File: config.mk
export PLATFORM = ihp-sg13g2
export DESIGN_NAME = rf_write_arbiter
export DESIGN_NICKNAME = d
export VERILOG_FILES = /design/src/rtl/rf_write_arbiter.sv
export SDC_FILE = /design/constraint.sdc
export NUM_CORES = 1
export LEC_CHECK = 0
export BUFFER_PORTS_ARGS = -buffer_cell sg13g2_buf_2
export CAP_MARGIN = 15
export CORE_AREA = 20 20 125 128
export CTS_BUF_LIST = sg13g2_buf_4 sg13g2_buf_8
export DETAILED_ROUTE_END_ITERATION = 8
export DIE_AREA = 0 0 145 148
export PLACE_DENSITY = 0.74
export RECOVER_POWER = 50
export SYNTH_ARGS = -nofsm -noshare
export SYNTH_HDL_FRONTEND = slang
export SYNTH_SLANG_ARGS = --single-unit
export TNS_END_PERCENT = 30
File: constraint.sdc
create_clock -name clk -period 1.7 [get_ports clk]
set_input_delay 0.34 -clock clk [delete_from_list [all_inputs] [get_ports clk]]
set_output_delay 0.34 -clock clk [all_outputs]
set_load 0.02 [all_outputs]
File: src/rtl/rf_write_arbiter.sv
// Two-port writeback arbiter for the register file's single edge-triggered write port.
// Default build: fixed priority (A over B) with a B starvation counter; define RF_WR_RR_EN for round-robin.
module rf_write_arbiter #(
    parameter int DATA_W       = 32,
    parameter int ADDR_W       = 5,
    parameter int STARVE_LIMIT = 4
) (
    input  logic              clk,
    input  logic              rst,
    input  logic              a_valid,
    input  logic [ADDR_W-1:0] a_rd,
    input  logic [DATA_W-1:0] a_data,
    output logic              a_ready,
    input  logic              b_valid,
    input  logic [ADDR_W-1:0] b_rd,
    input  logic [DATA_W-1:0] b_data,
    output logic              b_ready,
    output logic [ADDR_W-1:0] rf_rd,
    output logic [DATA_W-1:0] rf_write_data,
    output logic              rf_write_enabled,
    output logic              busy
);

    typedef enum logic [1:0] {
        IDLE,
        SETUP,
        STROBE
    } state_t;

    state_t            state;
    state_t            state_nxt;
    logic              accepting;
    logic              b_wins;
    logic              grant_a;
    logic              grant_b;
    logic              xfer;
    logic              xfer_nz;
    logic [ADDR_W-1:0] sel_rd;
    logic [DATA_W-1:0] sel_data;

    // Ready is held off while reset is asserted, even though the state already reads IDLE.
    assign accepting = ((state == IDLE) || (state == STROBE)) && !rst;

`ifdef RF_WR_RR_EN
    logic last_b;

    assign b_wins = b_valid && (!a_valid || !last_b);

    always_ff @(posedge clk or posedge rst) begin
        if (rst) begin
            last_b <= 1'b1;
        end else if (xfer) begin
            last_b <= grant_b;
        end
    end
`else
    localparam logic [3:0] LIMIT = 4'(STARVE_LIMIT);

    logic [3:0] wait_cnt;

    assign b_wins = b_valid && (!a_valid || (wait_cnt == LIMIT));

    always_ff @(posedge clk or posedge rst) begin
        if (rst) begin
            wait_cnt <= 4'd0;
        end else if (grant_b) begin
            wait_cnt <= 4'd0;
        end else if (accepting && b_valid && (wait_cnt != LIMIT)) begin
            wait_cnt <= wait_cnt + 4'd1;
        end
    end
`endif

    assign grant_b  = accepting && b_wins;
    assign grant_a  = accepting && a_valid && !b_wins;
    assign a_ready  = grant_a;
    assign b_ready  = grant_b;
    assign xfer     = grant_a || grant_b;
    assign sel_rd   = grant_b ? b_rd : a_rd;
    assign sel_data = grant_b ? b_data : a_data;
    assign xfer_nz  = xfer && (sel_rd != '0);

    always_comb begin
        state_nxt = state;
        case (state)
            IDLE:    state_nxt = xfer_nz ? SETUP : IDLE;
            SETUP:   state_nxt = STROBE;
            STROBE:  state_nxt = xfer_nz ? SETUP : IDLE;
            default: state_nxt = IDLE;
        endcase
    end

    // Strobe and busy come straight from flops so the register file sees a clean edge.
    always_ff @(posedge clk or posedge rst) begin
        if (rst) begin
            state            <= IDLE;
            rf_rd            <= '0;
            rf_write_data    <= '0;
            rf_write_enabled <= 1'b0;
            busy             <= 1'b0;
        end else begin
            state            <= state_nxt;
            rf_write_enabled <= (state_nxt == STROBE);
            busy             <= (state_nxt != IDLE);
            if (xfer_nz) begin
                rf_rd         <= sel_rd;
                rf_write_data <= sel_data;
            end
        end
    end

endmodule
==> impl_metrics.csv, run 1 <==
group,metric,value,unit
synth,yosys-top-cells-area,"dfrbpq_1 53%, mux2_1 28%, o21ai_1 2.9%",
route,wl_metal4,107,um
die,die_width,145,um
route,wire_per_inst,28.5,um
sta,setup_viol,0,
synth,postSynthCellCount,179,
die,taps,0,
sta,tns,0,ns
cts,clk_latency,0.23,ns
worst_setup_path,worstPathRequired,1.36,ns
placement,dp_hpwl,7870,um
min_path,hp-class,"reg2reg",
die,pin_count,119,
finish,area_growth,30.0,%
pwr,ir_worst_vdd,4.50,mV
grt,grt_max_degree,9,
synth,yosysUniqueCellTypes,24,
synth,synth_top_area_frac,0.526,
placement,dp_slack,0.0977,ns
synth,synthFlopType,"dfrbpq_1",
cts,cts_inserted_buffers,9,
sta,min_period,1.47,ns
route,wl_metal2,4770,um
cts,cts_tree,"done",
cts,cts_max_level,3,
finish,n_antenna_cell,0,
route,drtAntennaViolNets,0,
sta,hold_viol_final,0,
route,wirelength,9240,um
grt,antenna_found_initial,0,
grt,grt_util_all_layers,0.0606,
synth,avgSynthCellArea,22.9,um2
die,dieArea,21500,um2
route,drtIter0Drc,69,
cts,cts_sinks,44,
sta,setup_slack,0.228,ns
grt,grt_pass1_wl,14000,um
sta,max_freq,0.679,GHz
finish,fin_cells,324,
cts,postCtsSetupRepairBufs,0,
route,drc_errors,0,
sta,whs,0.271,ns
synth,ys_seq_elements,44,
synth,yosysMostFrequentCell,"mux2_1",
finish,drive_above_1_share,0.361,
synth,synth_top_area_cell,"dfrbpq_1",
grt,grt_pass1_vias,2003,
cts,clk_path_buf_depth,2,
finish,fillers,625,
synth,yosys_warnings,1,
die,start_util,0.384,
worst_setup_path,startpoint,"state[0]$_DFF_PP0_",
sta,tightest_slew,0.210,ns
cts,cts.clk_slew.worst_paths,0.04,ns
placement,placedCellCount,311,
pwr,p_per_area,501,nW/um2
synth,syn_area,4100,um2
sta,fin_skew,0.00836,ns
worst_setup_path,path_class,"reg2out",
finish,nNetsFinal,400,
pwr,p_leak,0.365,uW
route,vias,1763,
worst_setup_path,rr_startpoint,"state[0]$_DFF_PP0_",
synth,synth_common_cells,"64 x mux2_1, 44 x dfrbpq_1, 13 x o21ai_1, 8 x a21oi_1, 8 x nand3_1",
synth,seq_area_frac_synth,0.526,
worst_setup_path,critPathCaptureType,"primary output",
die,core,10700,um2
cts,cts_resized,0,
route,via_per_inst,5.44,
die,std_cell_rows,27,
route,metal3WireLength,4350,um
sta,slew_violations,0,
sta,rsz0062_at_grt,"no",
outcome,status,"complete, no violations",
placement,portBuffers,118,
sta,min_period_over_period,0.866,
die,die_height,148,um
cts,root_buffer,"buf_4",
sta,slew_headroom,0.916,
worst_setup_path,cp-start-kind,"flop",
placement,finalWeightedCongestion,0.617,
synth,synth_nets,257,
grt,grt_overflow,0,
run,drv_cap,0,
worst_setup_path,cp_max_fo,8,
cts,cts_hold_buffers,0,
worst_setup_path,cp.arrival,1.13,ns
sta,fanout_violations,0,
min_path,hold_start,"rf_write_enabled$_DFF_PP0_",
route,dr.pass1.iters,4,
[routing by layer]
metal,vias to the layer above,part of all wire,GRT usage
Metal1,971,-,-
Metal2,763,0.52,0.146
Metal3,25,0.47,0.101
Metal4,4,0.012,0
Metal5,-,0.0014,0
[through the flow]
step,utilization,instance area (um2),power [uW]
detailed placement,0.489,5220,2300
CTS,0.503,5370,2720
floorplan,-,4100,2040
global route,0.499,5330,2780
finish,0.499,5330,2670
global placement,0.489,5220,2290
[state kept, by name, summed over array words and instances, names as in the netlist]
name              cells
busy                  1
rf_rd                 5
rf_write_enabled      1
wait_cnt              4
rf_write_data        32
state                 1
[cells by family (layout without fill, tap and decap cells)]
| family | after synthesis | after routing | synth area share |
|---|---|---|---|
| multiplexers | 64 | 64 | 0.283 |
| flip-flops | 44 | 44 | 0.526 |
| AO/OA/AOI/OAI | 29 | 29 | 0.0717 |
| AND/OR/NAND/NOR | 27 | 27 | 0.0686 |
| buffers and inverters | 15 | 160 | 0.0500 |
[cell type report]
| type | instances | area [um2] | area share |
|---|---|---|---|
| clock buffers | 9 | 131 | 0.0245 |
| clock inverters | 4 | 21.8 | 0.00409 |
| inverters | 5 | 27.2 | 0.00511 |
| multi-input cells | 120 | 1730 | 0.325 |
| flip-flops and latches | 44 | 2160 | 0.405 |
| repair buffers | 142 | 1260 | 0.236 |
[path summary, 6_finish.rpt]
check / endpoint / slack, ns / cells past startpoint
worst max-delay path: b_ready / 0.23 / 5
worst min register to register: rf_write_enabled$_DFF_PP0_ / 0.27 / 1
worst max register to register: rf_write_data[11]$_DFFE_PP0P_ / 0.26 / 7
worst min-delay path: rf_write_enabled$_DFF_PP0_ / 0.27 / 1
max in group asynchronous: rf_write_data[31]$_DFFE_PP0P_ / 0.71 / 4
min in group asynchronous: rf_rd[1]$_DFFE_PP0P_ / 0.47 / 2
[worst max-delay path: stages, from the launching register on]
cell and delay [ns]:
dfrbpq_1 0.18, nor2_1 0.12, nand2_1 0.22, nor2_2 0.15
buf_8 0.13, buf_2 0.10
[report_power, final]
| group | switching [uW] | internal [uW] | total (uW) |
|---|---|---|---|
| registers | 69.8 | 1630 | 1700 |
| logic | 276 | 274 | 549 |
| clock network | 217 | 201 | 418 |
[layout by cell type, fill, tap and decap left out, drive strengths merged]
| cell | count |
|---|---|
| buf | 151 |
| mux2 | 64 |
| dfrbpq | 44 |
| o21ai | 13 |
| inv | 9 |
| a21oi | 9 |
| nand3 | 8 |
| a21o | 7 |
| nor2 | 6 |
| or4 | 4 |
| nor3 | 2 |
| nor2b | 1 |
| nand2 | 1 |
| nand3b | 1 |
| and2 | 1 |
| nand4 | 1 |
| or3 | 1 |
| and3 | 1 |
(Power assumes the default switching activity.)
==> run 2, diff against run 1 <==
--- a/config.mk
+++ b/config.mk
@@ -7,11 +7,11 @@
 export LEC_CHECK = 0
 export BUFFER_PORTS_ARGS = -buffer_cell sg13g2_buf_2
 export CAP_MARGIN = 15
-export CORE_AREA = 20 20 125 128
+export CORE_AREA = 20 20 117 120
 export CTS_BUF_LIST = sg13g2_buf_4 sg13g2_buf_8
 export DETAILED_ROUTE_END_ITERATION = 8
-export DIE_AREA = 0 0 145 148
-export PLACE_DENSITY = 0.74
+export DIE_AREA = 0 0 137 140
+export PLACE_DENSITY = 0.84
 export RECOVER_POWER = 50
 export SYNTH_ARGS = -nofsm -noshare
 export SYNTH_HDL_FRONTEND = slang
==> run 2 against run 1 <==
  * Register-to-register slack got worse by 0.04 ns
  * Non-clock buffer count rose by 5
  * Critical path depth rose by 1
  * Via count rose by 4.8%
  * First-iteration DRC count rose by 19%
  * Largest cell class unchanged
  * Combinational power fell by 0.7%
  * Critical endpoint unchanged
  * Power rose by 0.16%
  * Sequential power barely moved
==> impl_metrics.csv, run 2 (same netlist as run 1, synthesis figures left out) <==
group,metric,value,unit
outcome,status,"complete, no violations",
cts,cts_resized,0,
worst_setup_path,max_stage_delay,0.25,ns
worst_setup_path,worstPathRequired,1.36,ns
run,drv_cap,0,
route,via_per_inst,5.61,
grt,antenna_found_initial,0,
grt,grt_max_degree,9,
grt,grt_overflow,0,
cts,cts_sinks,44,
sta,hold_viol_final,0,
die,die_width,137,um
worst_setup_path,path_cells,"nor2_2, a21oi_2, buf_1, nor2_2, buf_8, buf_2",
die,taps,0,
placement,placedCellCount,316,
placement,portBuffers,118,
sta,tns,0,ns
route,drtAntennaViolNets,0,
die,dieArea,19200,um2
finish,largest_register_ffs,32,
finish,mostFrequentLayoutCells,"96 x buf_2, 64 x mux2_1, 50 x buf_1",
die,start_util,0.449,
sta,fin_skew,0.00448,ns
worst_setup_path,path_class,"reg2out",
min_path,hp-class,"reg2reg",
sta,max_freq,0.655,GHz
route,wirelength,9600,um
die,die_height,140,um
cts,root_buffer,"buf_4",
cts,cts_max_level,3,
cts,clk_latency,0.23,ns
worst_setup_path,critPathCaptureType,"primary output",
grt,grt_util_all_layers,0.0686,
finish,postLayoutCellArea,5330,um2
sta,setup_viol,0,
cts,clk_path_buf_depth,2,
route,drtIter0Drc,82,
sta,min_period_over_period,0.898,
grt,grt_pass1_vias,2040,
die,core,9120,um2
sta,fanout_violations,0,
finish,final_common_cell,"buf_2",
route,dr.pass1.iters,4,
worst_setup_path,cp.arrival,1.19,ns
sta,rsz0062_at_grt,"no",
placement,finalWeightedCongestion,0.589,
sta,slew_headroom,0.909,
placement,dp_hpwl,8130,um
finish,area_growth,30.1,%
pwr,p_leak,0.272,uW
cts,cts_inserted_buffers,9,
pwr,p_per_area,502,nW/um2
die,pin_count,119,
die,std_cell_rows,25,
worst_setup_path,worst_path_max_delay_cell,"dfrbpq_1",
finish,reg.largest.list,"rf_write_data (32), rf_rd (5), wait_cnt (4)",
grt,grt_pass1_wl,14300,um
finish,largest-register,"rf_write_data",
worst_setup_path,cp-start-kind,"flop",
worst_setup_path,cp_max_fo,8,
finish,nNetsFinal,405,
finish,fin_cells,329,
cts,cts.clk_slew.worst_paths,0.05,ns
sta,tightest_slew,0.227,ns
placement,placed_area,5230,um2
route,vias,1847,
route,drc_errors,0,
cts,cts_tree,"done",
cts,cts_hold_buffers,0,
cts,postCtsSetupRepairBufs,0,
pwr,ir_worst_vdd,5.39,mV
route,wire_per_inst,29.2,um
worst_setup_path,cpMostUsedCell,"nor2_2",
finish,n_antenna_cell,0,
sta,min_period,1.53,ns
sta,slew_violations,0,
finish,drive_above_1_share,0.337,
## run 2: changes by cell type in the layout (fill, tap and decap cells not counted), sizes merged
| cell | previous run | this run |
|---|---|---|
| buf | 151 | 156 |
## run 2: path summary, 6_finish.rpt
path                       slack [ns]  cells past startpoint                  startpoint                            end
max                              0.17                      6     wait_cnt[0]$_DFFE_PP0P_                        b_ready
min                              0.28                      1  rf_write_enabled$_DFF_PP0_     rf_write_enabled$_DFF_PP0_
max reg2reg                      0.22                      8     wait_cnt[0]$_DFFE_PP0P_  rf_write_data[11]$_DFFE_PP0P_
min reg2reg                      0.28                      1  rf_write_enabled$_DFF_PP0_     rf_write_enabled$_DFF_PP0_
max in group asynchronous        0.65                      4                         rst  rf_write_data[30]$_DFFE_PP0P_
min in group asynchronous        0.52                      2                         rst  rf_write_data[19]$_DFFE_PP0P_
## run 2: area by class of cell
class | count | area (um2)
inverters | 5 | 27.2
clock buffers | 9 | 131
repair buffers | 147 | 1260
flip-flops and latches | 44 | 2160
fillers | 482 | 3790
clock inverters | 4 | 21.8
multi-input cells | 120 | 1740
## run 2: per-layer routing
metal	track usage	wire length, um	vias up	part of all wire
Metal1	-	-	986	-
Metal2	0.161	4810	823	0.50
Metal3	0.119	4650	36	0.48
Metal4	0	141	2	0.015
Metal5	0	1	-	0.00010
## run 2: where the power goes
part,internal (uW),switching [uW]
sequential,1630,72.4
clock,201,222
combinational,267,279
total,2100,574
## run 2: worst max-delay path: cells and delay by family (launching register included)
kind | cells | cell delay [ns]
buf+inv | 3 | 0.36
flops | 1 | 0.25
simple gates | 2 | 0.23
compound gates | 1 | 0.11
## run 2: per-stage QoR
| step | power, uW | utilization | setup WS [ns] | hold WS (ns) |
|---|---|---|---|---|
| 4_1_cts | 2730 | 0.591 | 0.175 | 0.279 |
| 2_1_floorplan | 2040 | - | 0.384 | 0.267 |
| 6_report | 2670 | 0.584 | 0.173 | 0.276 |
| 5_1_grt | 2780 | 0.584 | 0.0723 | 0.293 |
| 3_5_place_dp | 2300 | 0.574 | 0.112 | 0.266 |
| 3_3_place_gp | 2290 | 0.574 | 0.139 | 0.253 |
